===== src/rtl/cdc_rx_fifo.sv =====
// cdc_rx_fifo: single-clock first-word-fall-through FIFO.
//
// The head entry is visible on pop_data whenever empty is low. A pop removes
// it at the next clock edge. When the FIFO is full, a push is accepted only
// if a pop happens in the same cycle. Push and pop together leave the count
// unchanged. pop_data reads zero while the FIFO is empty.
//
// Ports:
//   clk        - clock
//   rst_n      - asynchronous active-low reset; empties the FIFO
//   push       - write push_data this cycle
//   push_data  - entry to write
//   pop        - remove the head entry this cycle
//   pop_data   - head entry (FWFT)
//   full       - FIFO_DEPTH entries held
//   empty      - no entries held
module cdc_rx_fifo #(
  parameter int WIDTH = 8,
  parameter int DEPTH = 4
) (
  input  logic             clk,
  input  logic             rst_n,
  input  logic             push,
  input  logic [WIDTH-1:0] push_data,
  input  logic             pop,
  output logic [WIDTH-1:0] pop_data,
  output logic             full,
  output logic             empty
);

  localparam int AW   = $clog2(DEPTH);
  localparam int CNTW = AW + 1;

  logic [WIDTH-1:0] mem [DEPTH];
  logic [AW-1:0]    wr_ptr;
  logic [AW-1:0]    rd_ptr;
  logic [CNTW-1:0]  count;
  logic             push_en;
  logic             pop_en;

  assign empty   = (count == '0);
  assign full    = (count == CNTW'(DEPTH));
  assign pop_en  = pop && !empty;
  assign push_en = push && (!full || pop_en);

  // Masking the head while empty makes the outputs read zero after reset
  // without having to reset the storage array.
  assign pop_data = empty ? '0 : mem[rd_ptr];

  always_ff @(posedge clk) begin
    if (push_en) begin
      mem[wr_ptr] <= push_data;
    end
  end

  // DEPTH is a power of two, so pointers wrap by natural overflow.
  always_ff @(posedge clk or negedge rst_n) begin
    if (!rst_n) begin
      wr_ptr <= '0;
      rd_ptr <= '0;
      count  <= '0;
    end else begin
      if (push_en) wr_ptr <= wr_ptr + 1'b1;
      if (pop_en)  rd_ptr <= rd_ptr + 1'b1;
      case ({push_en, pop_en})
        2'b10:   count <= count + 1'b1;
        2'b01:   count <= count - 1'b1;
        default: count <= count;
      endcase
    end
  end

endmodule


===== src/rtl/cdc_rx_mux.sv =====
// cdc_rx_mux: multi-channel receiver for toggle-handshake clock-domain
// crossings, merged into one output queue.
//
// Each channel's toggle passes through a DEPTH-stage synchroniser. Every flip
// seen at the synchroniser output captures that channel's held bus and marks
// the channel pending. A round-robin arbiter moves one pending capture per
// cycle into a FWFT FIFO as {channel, data}.
//
// Output handshake: dst_valid is high whenever the FIFO head holds an entry,
// and it depends only on registered state. The entry on dst_chan/dst_bus is
// consumed at the clock edge where dst_valid && dst_ready are both high. The
// head stays stable while dst_valid is high and dst_ready is low.
//
// Ports:
//   dst_clk          - the only clock; all state lives here
//   dst_rst_n        - asynchronous active-low reset
//   src_toggle       - one asynchronous toggle per channel
//   src_bus          - held data buses, channel k at [k*WIDTH +: WIDTH]
//   dst_valid        - FIFO head valid
//   dst_ready        - consumer accepts the head
//   dst_bus          - head data
//   dst_chan         - head channel index
//   dst_overrun      - sticky per-channel overrun flags
//   dst_overrun_clr  - clears all overrun flags
module cdc_rx_mux #(
  parameter int WIDTH      = 8,
  parameter int CHANNELS   = 4,
  parameter int DEPTH      = 3,
  parameter int FIFO_DEPTH = 4,
  localparam int CW        = (CHANNELS > 1) ? $clog2(CHANNELS) : 1
) (
  input  logic                      dst_clk,
  input  logic                      dst_rst_n,
  input  logic [CHANNELS-1:0]       src_toggle,
  input  logic [CHANNELS*WIDTH-1:0] src_bus,
  output logic                      dst_valid,
  input  logic                      dst_ready,
  output logic [WIDTH-1:0]          dst_bus,
  output logic [CW-1:0]             dst_chan,
  output logic [CHANNELS-1:0]       dst_overrun,
  input  logic                      dst_overrun_clr
);

  logic [DEPTH-1:0]    pipe [CHANNELS];
  logic [WIDTH-1:0]    cap  [CHANNELS];
  logic [CHANNELS-1:0] pending;
  logic [CHANNELS-1:0] sync_event;
  logic [CHANNELS-1:0] grant_vec;
  logic [CHANNELS-1:0] ovr_set;
  logic [CW-1:0]       last;
  logic [CW-1:0]       grant_idx;
  logic                grant_any;

  logic                fifo_full;
  logic                fifo_empty;
  logic                pop;
  logic                push_ok;
  logic [CW+WIDTH-1:0] push_data;
  logic [CW+WIDTH-1:0] head;

  // A flip is seen where the two oldest synchroniser stages disagree.
  always_comb begin
    sync_event = '0;
    for (int k = 0; k < CHANNELS; k++) begin
      sync_event[k] = pipe[k][DEPTH-1] != pipe[k][DEPTH-2];
    end
  end

  assign dst_valid = !fifo_empty;
  assign pop       = dst_valid && dst_ready;
  // A full FIFO can still take an entry when the head leaves this cycle.
  assign push_ok   = !fifo_full || pop;

  // Round-robin: scan from last+1 and wrap, first pending channel wins.
  always_comb begin
    logic [CW-1:0] idx;
    grant_any = 1'b0;
    grant_idx = '0;
    idx       = '0;
    for (int i = 1; i <= CHANNELS; i++) begin
      idx = CW'((int'(last) + i) % CHANNELS);
      if (!grant_any && push_ok && pending[idx]) begin
        grant_any = 1'b1;
        grant_idx = idx;
      end
    end
  end

  assign grant_vec = grant_any ? (CHANNELS'(1) << grant_idx) : '0;
  assign push_data = {grant_idx, cap[grant_idx]};

  // Overwriting an ungranted capture loses the older value. When the same
  // channel is granted in that cycle, the older value is already on its way
  // into the FIFO, so nothing is lost.
  assign ovr_set = sync_event & pending & ~grant_vec;

  always_ff @(posedge dst_clk or negedge dst_rst_n) begin
    if (!dst_rst_n) begin
      for (int k = 0; k < CHANNELS; k++) begin
        pipe[k] <= '0;
        cap[k]  <= '0;
      end
      pending     <= '0;
      dst_overrun <= '0;
      last        <= CW'(CHANNELS - 1);
    end else begin
      for (int k = 0; k < CHANNELS; k++) begin
        pipe[k] <= {pipe[k][DEPTH-2:0], src_toggle[k]};
        if (sync_event[k]) begin
          cap[k]     <= src_bus[k*WIDTH +: WIDTH];
          pending[k] <= 1'b1;
        end else if (grant_vec[k]) begin
          pending[k] <= 1'b0;
        end
      end
      // A new overrun wins over a simultaneous clear.
      dst_overrun <= ovr_set | (dst_overrun & ~{CHANNELS{dst_overrun_clr}});
      if (grant_any) begin
        last <= grant_idx;
      end
    end
  end

  cdc_rx_fifo #(
    .WIDTH (CW + WIDTH),
    .DEPTH (FIFO_DEPTH)
  ) u_fifo (
    .clk       (dst_clk),
    .rst_n     (dst_rst_n),
    .push      (grant_any),
    .push_data (push_data),
    .pop       (pop),
    .pop_data  (head),
    .full      (fifo_full),
    .empty     (fifo_empty)
  );

  assign dst_bus  = head[WIDTH-1:0];
  assign dst_chan = head[WIDTH +: CW];

endmodule


===== config.mk =====
export PLATFORM = asap7
export DESIGN_NAME = cdc_rx_mux
export DESIGN_NICKNAME = d
export VERILOG_FILES = /design/src/rtl/cdc_rx_fifo.sv /design/src/rtl/cdc_rx_mux.sv
export SDC_FILE = /design/constraint.sdc
export NUM_CORES = 1
export LEC_CHECK = 0
export BUFFER_PORTS_ARGS = -buffer_cell BUFx4_ASAP7_75t_R
export CAP_MARGIN = 30
export CELL_PAD_IN_SITES_DETAIL_PLACEMENT = 1
export CELL_PAD_IN_SITES_GLOBAL_PLACEMENT = 2
export CORE_UTILIZATION = 44
export CORNER = BC
export CTS_CLUSTER_DIAMETER = 5
export CTS_CLUSTER_SIZE = 28
export DETAILED_ROUTE_END_ITERATION = 12
export PLACE_DENSITY = 0.89
export SLEW_MARGIN = 40
export SYNTH_ARGS = -nofsm -noshare
export SYNTH_HDL_FRONTEND = slang
export SYNTH_SLANG_ARGS = --single-unit

===== constraint.sdc =====
# times in ps, capacitances in fF
create_clock -name dst_clk -period 490 [get_ports dst_clk]
set_input_delay 49 -clock dst_clk [delete_from_list [all_inputs] [get_ports dst_clk]]
set_output_delay 49 -clock dst_clk [all_outputs]
set_load 0.5 [all_outputs]

==> impl_metrics.toml, run 1 <==
[worst_hold_path]
hold_end = "dst_overrun[0]"
holdPathStages = 2
hold_class = "primary input to flop"
hold_start = "dst_overrun_clr"

[critical_path]
cp_top_family = "compound AO/OA/AOI/OAI gates"
slowest_delay_ps = 80
r2r-start = "last[0]"
worst_r2r_endpoint = "dst_overrun[0]"
reg2regPathDepth = 8
critPathBufInv = 2
worstPathArrival_ps = 424
worstSetupPathType = "flop to flop"
start_kind = "flop"
required_ps = 526
r2r_slack_ps = 101
cpMaxStageDelayCell = "OAI21x1"
path_max_fanout = 19
crit_path_end_kind = "flop"
worstPathCellList = "INVx1 > OA211x2 > NOR3x1 > AO221x1 > OAI21x1 > BUFx3 > AND3x1 > OAI22x1"

[timing]
skew_ps = 3.44
setup_viol_count_final = 0
fin_tns_setup_ps = 0
relSlewSlack_pct = 51.7
hold_slack_ps = 9.51
fin_crit_ps = 389
hold_viol_final = 0
worst_pin_slew_ps = 155
setup_ws_ps = 101
fmax_mhz = 2570
rsz0062_at_grt = "no"
final_max_slew_viol_count = 0
period_share_pct = 79.3

[placement]
portBuffers = 54
place_congestion = 0.537
place_ws_ps = 105
dp_hpwl_um = 1110

[clock_network]
postCtsSetupRepairBufs = 0
insertion_delay_ps = 50
clk_pin_slew_ps = 21
cts_max_level = 3
postCtsHoldBufs = 3
numClockSinks = 101
cts_buffer_depth = 2
cts_buffers = 9
clockRootBuffer = "BUFx4"
cts_resized = 0
cts_tree = "done"

[final_layout]
area_delta_synth_final_pct = 15.6
final_common_cell = "INVx1"
nets = 631
antenna_cells = 0
fill_cells = 1040
drive_gt1_share_pct = 35.4
layout_common_cells = "70 x INVx1, 63 x BUFx4, 61 x DFFASRHQNx1, 61 x TIEHIx1, 40 x DFFHQNx1"

[routing]
num_vias = 4818
drcViolationCount = 0
wire_per_inst_um = 2.16
routed_wl_um = 1490
drt_iter0_drc = 159
firstDrtPassIters = 4
antenna_left = 0
vias_per_cell = 6.98

[synth]
ys_ff_latch = 101
avgSynthCellArea_sq_um = 0.150
synthCells = 485
yosysSeqAreaShare_pct = 47.8
synth_cell_types = 36
synth_top_area_share_pct = 31.8
synthTopCellsByArea = "DFFASRHQNx1 32%, DFFHQNx1 16%, OA222x2 7.7%"
async_flop_share_pct = 60.4
synth-warning-count = 1
synth_area_sq_um = 72.8
ys.flop_type = "DFFASRHQNx1"
yosys.area.top_type = "DFFASRHQNx1"

[floorplanning]
start_util_pct = 44.8
rows = 47
die_w_um = 14.9
die_y_um = 14.9
core_sq_um = 162
ios = 55
die-area_sq_um = 221

[global_routing]
grt_pass1_vias = 4639
track_usage_pct = 8.38
grt_first_pass_wirelength_um = 2370
overflow = 0
grt_max_degree = 62

[flow_run]
cap_viol_max_count = 0

[power_and_ir_drop]
leakagePower_uw = 0.0410
finalPower_uw = 1800
power_density_nw_per_um2 = 21400
ir_worst_vdd_mv = 3.87

[status]
status = "complete, no violations"
[per-stage QoR]
stage | utilization, % | cells | area (sq um)
6_report | 51.8 | 690 | 84.1
4_1_cts | 51.8 | 689 | 84.1
3_3_place_gp | 50.1 | 667 | 81.3
3_5_place_dp | 50.3 | 670 | 81.8
5_1_grt | 51.8 | 690 | 84.1
2_1_floorplan | - | 545 | 75.4
[final cells by class]
cell class	count	area, sq um	area share [%]
clock buffers	13	1.57	1.87
multi-input cells	286	32.5	38.6
inverters	70	3.06	3.64
well taps	94	2.74	3.26
clock inverters	3	0.496	0.589
repair buffers	62	6.33	7.52
tie cells	61	2.67	3.17
flip-flops and latches	101	34.8	41.4
[power by group]
part           switching, uW  internal, uW  total [uW]
Clock                    105          83.4         188
Sequential              94.7           480         575
Combinational            499           540        1040
[how the worst max path moves through the flow]
stage | from | end | cells past startpoint
floorplan | last[1] | u_fifo.mem[0][4] | 10
global placement | last[0] | dst_overrun[0] | 8
detailed placement | last[0] | dst_overrun[0] | 8
CTS | last[0] | dst_overrun[0] | 8
global route | last[0] | dst_overrun[0] | 8
finish | last[0] | dst_overrun[0] | 8
[kinds of logic after synthesis]
group / count (synthesis) / synth area share [%]
xor gates and xnor gates: 13 / 2.86
and+or+nand+nor: 121 / 15.0
DFF: 101 / 47.8
buffers and inverters: 97 / 7.53
other: 1 / 0.0601
AOI/OAI and AO/OA: 152 / 26.7
[sequential cells by signal (all words and copies together), names as in the netlist]
register       count
pipe              12
u_fifo.wr_ptr      2
dst_overrun        4
pending            4
cap               32
last               2
u_fifo.mem        40
u_fifo.rd_ptr      2
u_fifo.count       3
[cell usage after synthesis, drive strengths merged (7+ instances only)]
cell / instances
INV: 70
DFFHQN: 40
NOR2: 34
OA222: 32
OAI21: 7
OA211: 26
AOI22: 16
OR3: 8
AND2: 22
NAND2: 39
AND3: 7
OA21: 21
XNOR2: 8
AO21: 38
BUF: 27
DFFASRHQN: 61
[worst register-to-register path: cells and delay by family, from the launching register on]
kind	cells	stage delay (ps)
flops	1	76
buf+inv	2	75
simple gates	2	34
compound gates	4	192
[layer usage]
| metal | vias to the layer above | global-route usage [%] | routed length [um] |
|---|---|---|---|
| M1 | 1842 | - | - |
| M2 | 2685 | 19.2 | 582 |
| M3 | 250 | 16.7 | 736 |
| M4 | 41 | 2.24 | 129 |
| M5 | 0 | 2.77 | 42 |
| M6 | 0 | 0 | 0 |
| M7 | - | 0 | 0 |
Power figures use the tool's default switching activity.
==> run 2: changes to the inputs <==
Settings changed: CORE_UTILIZATION 44 to 41, PLACE_DENSITY 0.89 to 0.84.
Clock period 490 ps to 390 ps, I/O delays scaled along.
==> impl_metrics.toml, run 2 (same netlist as run 1, synthesis figures left out) <==
[floorplanning]
die_y_um = 15.3
die_w_um = 15.3
core_sq_um = 176
start_util_pct = 41.4
rows = 49
die-area_sq_um = 235
ios = 55

[clock_network]
cts_resized = 0
clk_pin_slew_ps = 26
cts_buffer_depth = 2
postCtsSetupRepairBufs = 0
cts_tree = "done"
numClockSinks = 101
cts_max_level = 3
cts_buffers = 9
clockRootBuffer = "BUFx4"
insertion_delay_ps = 51

[worst_hold_path]
hold_end = "cap[21]"
holdPathStages = 2
hold_class = "primary input to flop"
hold_start = "src_bus[13]"

[routing]
drcViolationCount = 0
highest_layer = "M5"
antenna_left = 0
m2_length_um = 596
dr_wl_m4_um = 108
wire_per_inst_um = 2.03
num_vias = 4871
wl_m3_um = 667
firstDrtPassIters = 4
drt_iter0_drc = 114
vias_per_cell = 6.96
routed_wl_um = 1420

[final_layout]
reg.largest.list = "u_fifo.mem: 40 flops, cap: 32 flops, pipe: 12 flops"
antenna_cells = 0
area_delta_synth_final_pct = 15.5
layout_common_cells = "70 x INVx1, 63 x BUFx4, 61 x DFFASRHQNx1, 61 x TIEHIx1, 40 x DFFHQNx1"
stdcell_count = 700
drive_gt1_share_pct = 36.0
largest_reg_flops = 40
fin_area_sq_um = 84.1
final_common_cell = "INVx1"
top_register = "u_fifo.mem"
nets = 637

[global_routing]
grt_pass1_vias = 4634
grt_max_degree = 62
overflow = 0
track_usage_pct = 7.61
grt_first_pass_wirelength_um = 2270

[critical_path]
reg2regPathDepth = 7
worstSetupPathType = "flop to flop"
r2r_slack_ps = 61
worst_r2r_endpoint = "u_fifo.mem[1][2]"
path_max_fanout = 17
r2r-start = "last[1]"
required_ps = 431
start_kind = "flop"
crit_path_end_kind = "flop"
worstPathArrival_ps = 370

[placement]
placed_area_sq_um = 81.8
place_congestion = 0.567
dp_hpwl_um = 1090
placed_cells = 674
portBuffers = 54

[status]
status = "complete, no violations"

[timing]
relSlewSlack_pct = 55.0
skew_ps = 4.96
period_share_pct = 84.4
worst_pin_slew_ps = 144
fin_tns_setup_ps = 0
rsz0062_at_grt = "no"
final_max_slew_viol_count = 0
fin_crit_ps = 329
setup_viol_count_final = 0
fmax_mhz = 3040
hold_viol_final = 0

[power_and_ir_drop]
ir_worst_vdd_mv = 5.33
finalPower_uw = 2230
power_density_nw_per_um2 = 26500
leakagePower_uw = 0.0409

[flow_run]
cap_viol_max_count = 0
[run 2: changes by cell type in the layout (fill, tap and decap cells not counted), sizes merged]
| cell | change |
|---|---|
| INV | +2 |
| BUF | +5 |
| CKINVDC | -1 |
[run 2: how the worst max path moves through the flow]
| stage | startpoint | endpoint | slack [ps] | depth (start not counted) |
|---|---|---|---|---|
| global route | last[1] | u_fifo.mem[1][2] | 54 | 7 |
| CTS | last[1] | u_fifo.mem[1][3] | 66 | 7 |
| finish | last[1] | u_fifo.mem[1][2] | 61 | 7 |
| global placement | last[1] | u_fifo.mem[1][7] | 72 | 7 |
| detailed placement | last[1] | u_fifo.mem[1][3] | 64 | 7 |
| floorplan | last[1] | u_fifo.mem[0][4] | 133 | 10 |
[run 2: critical path: stages, from the launching register on]
cell and delay (ps):
DFFASRHQNx1 81, INVx1 34, AOI21x1 20, OR3x2 32, OA31x2 33, AND3x1 41, NAND2x1 40, OA222x2 32
[run 2: where the power goes]
group	internal [uW]	total (uW)	switching [uW]
logic	671	1310	638
clock network	77.4	212	134
registers	604	710	106
[run 2: timing repair]
item                                    in CTS  in global routing
endpoints found under the setup margin       0                  0
endpoints found under the hold margin        7                  8
hold buffers                                 5                  5
[run 2: layout make-up]
type | count | area, sq um
Sequential cell | 101 | 34.8
Timing Repair Buffer | 68 | 6.65
Inverter | 70 | 3.06
Clock inverter | 4 | 0.379
Tap cell | 98 | 2.86
Fill cell | 1091 | 91.7
Clock buffer | 12 | 1.18
Multi-Input combinational cell | 286 | 32.5
Tie cell | 61 | 2.67
[run 2: per-stage QoR]
step                      utilization [%]  hold slack, ps  worst slack (ps)
after floorplan                         -            13.2               133
after global placement               46.5            31.1              71.5
after detailed placement             46.5            31.9              63.6
after CTS                            47.6           0.339              65.9
after global routing                 47.8           0.975              54.4
final                                47.8            2.68              61.0
[run 2: metal layers]
layer  vias up  track usage, %
M2        2734            18.7
M1        1854               -
M6           0               0
M5           0            2.69
M4          44            1.90
M3         239            14.2
M7           -               0
==> run 3: changes to the inputs <==
Settings changed: CORE_UTILIZATION 41 to 37, PLACE_DENSITY 0.84 to 0.81.
Clock period 390 ps to 290 ps, I/O delays scaled along.
==> impl_metrics.toml, run 3 (same netlist as run 1, synthesis figures left out) <==
[final_layout]
top_register = "u_fifo.mem"
nets = 682
largest_reg_flops = 40
area_delta_synth_final_pct = 21.1
fill_cells = 1195
stdcell_count = 749
layout_common_cells = "70 x INVx1, 63 x BUFx4, 61 x DFFASRHQNx1, 61 x TIEHIx1, 45 x BUFx2"
antenna_cells = 0
fin_area_sq_um = 88.1
final_common_cell = "INVx1"
drive_gt1_share_pct = 40.5
reg.largest.list = "u_fifo.mem: 40 flops, cap: 32 flops, pipe: 12 flops"

[critical_path]
worst_r2r_endpoint = "u_fifo.mem[3][3]"
crit_path_end_kind = "flop"
path_max_fanout = 17
reg2regPathDepth = 8
worstSetupPathType = "flop to flop"
start_kind = "flop"
required_ps = 333
worstPathCellList = "BUFx3 > NAND2x1 > OA211x2 > OR3x2 > OR5x1 > AND3x2 > NAND2x1 > OA222x2"
cpMostUsedCell = "NAND2x1"
cpMaxStageDelayCell = "DFFASRHQNx1"
slowest_delay_ps = 41
worstPathArrival_ps = 321
r2r_slack_ps = 12
r2r-start = "last[1]"

[timing]
hold_slack_ps = 4.28
fin_crit_ps = 278
relSlewSlack_pct = 56.3
fmax_mhz = 3590
period_share_pct = 96.0
fin_tns_setup_ps = 0
worst_pin_slew_ps = 140
hold_viol_final = 0
setup_viol_count_final = 0
rsz0062_at_grt = "no"
skew_ps = 3.86
final_max_slew_viol_count = 0

[routing]
m2_length_um = 640
wire_per_inst_um = 2.01
firstDrtPassIters = 4
drt_iter0_drc = 96
num_vias = 5003
routed_wl_um = 1500
vias_per_cell = 6.68
antenna_left = 0
wl_m3_um = 717
drcViolationCount = 0
dr_wl_m4_um = 100

[worst_hold_path]
hold_start = "src_toggle[1]"
holdPathStages = 3
hold_class = "primary input to flop"
hold_end = "pipe[6]"

[floorplanning]
die-area_sq_um = 257
start_util_pct = 37.8
die_y_um = 16.0
die_w_um = 16.0
ios = 55
core_sq_um = 193
rows = 51

[flow_run]
cap_viol_max_count = 0

[placement]
place_congestion = 0.573
placed_area_sq_um = 82.9
placed_cells = 688
dp_hpwl_um = 1120
portBuffers = 54

[clock_network]
clockRootBuffer = "BUFx4"
cts_buffer_depth = 2
cts_tree = "done"
cts_buffers = 9
insertion_delay_ps = 50
clk_pin_slew_ps = 23
numClockSinks = 101
cts_max_level = 3

[power_and_ir_drop]
p_clk_share_pct = 10.0
pwr-share-seq_pct = 30.6
power_density_nw_per_um2 = 35000
power_switching_uw = 1200
sw_frac_of_total_pct = 38.9
ir_worst_vdd_mv = 8.12
p_int_uw = 1890
comb_power_share_pct = 59.4
leakagePower_uw = 0.0435

[status]
status = "complete, no violations"

[global_routing]
track_usage_pct = 7.25
grt_pass1_vias = 4861
grt_first_pass_wirelength_um = 2440
overflow = 0
grt_max_degree = 62
[run 3: through the flow]
stage | total power, uW | utilization (%) | worst slack [ps]
after floorplan | 2490 | - | 32.8
after global placement | 2760 | 43.0 | 16.1
after detailed placement | 2790 | 43.0 | 10.5
after CTS | 3100 | 45.7 | 13.3
after global routing | 3200 | 45.7 | 2.35
final | 3090 | 45.7 | 11.5
[run 3: power groups by stage]
stage / combinational [uW] / clock [uW] / sequential (uW)
global route: 1920 / 326 / 958
global placement: 1790 / 0 / 962
floorplan: 1560 / 0 / 932
detailed placement: 1820 / 0 / 965
CTS: 1840 / 313 / 947
finish: 1830 / 308 / 945
[run 3: worst max path at each step]
| stage | from | endpoint | slack [ps] | depth (start not counted) |
|---|---|---|---|---|
| 6_report | last[1] | u_fifo.mem[3][3] | 12 | 8 |
| 2_1_floorplan | last[1] | u_fifo.mem[0][4] | 33 | 10 |
| 4_1_cts | last[1] | u_fifo.mem[3][3] | 13 | 8 |
| 3_3_place_gp | last[1] | u_fifo.mem[3][2] | 16 | 8 |
| 5_1_grt | last[1] | u_fifo.mem[1][7] | 2 | 8 |
| 3_5_place_dp | last[1] | u_fifo.mem[3][3] | 11 | 8 |
[run 3: worst max-delay path, delay by kind of cell (launching register included)]
kind            cells  cell delay (ps)
simple gates        5              137
flops               1               41
buf+inv             1               26
compound gates      2               64
[run 3: area by class of cell]
cell class,instances,area (sq um),share of cell area [%]
clock buffers,11,1.27,1.44
clock inverters,5,0.685,0.778
inverters,70,3.06,3.48
multi-input cells,286,32.5,36.9
flip-flops and latches,101,34.8,39.5
well taps,102,2.97,3.38
tie cells,61,2.67,3.03
repair buffers,113,10.2,11.6
[run 3: timing repair]
action / in CTS / in global routing
hold endpoints to repair: 40 / 1
setup buffers: 0 / 0
gates resized for setup: 0 / 0
hold buffers: 44 / 1
[run 3: per-layer routing]
metal	track usage [%]	share of wire [%]
M5	2.43	2.9
M6	0	0
M3	13.9	48
M4	1.84	6.7
M2	17.3	43
M7	0	0
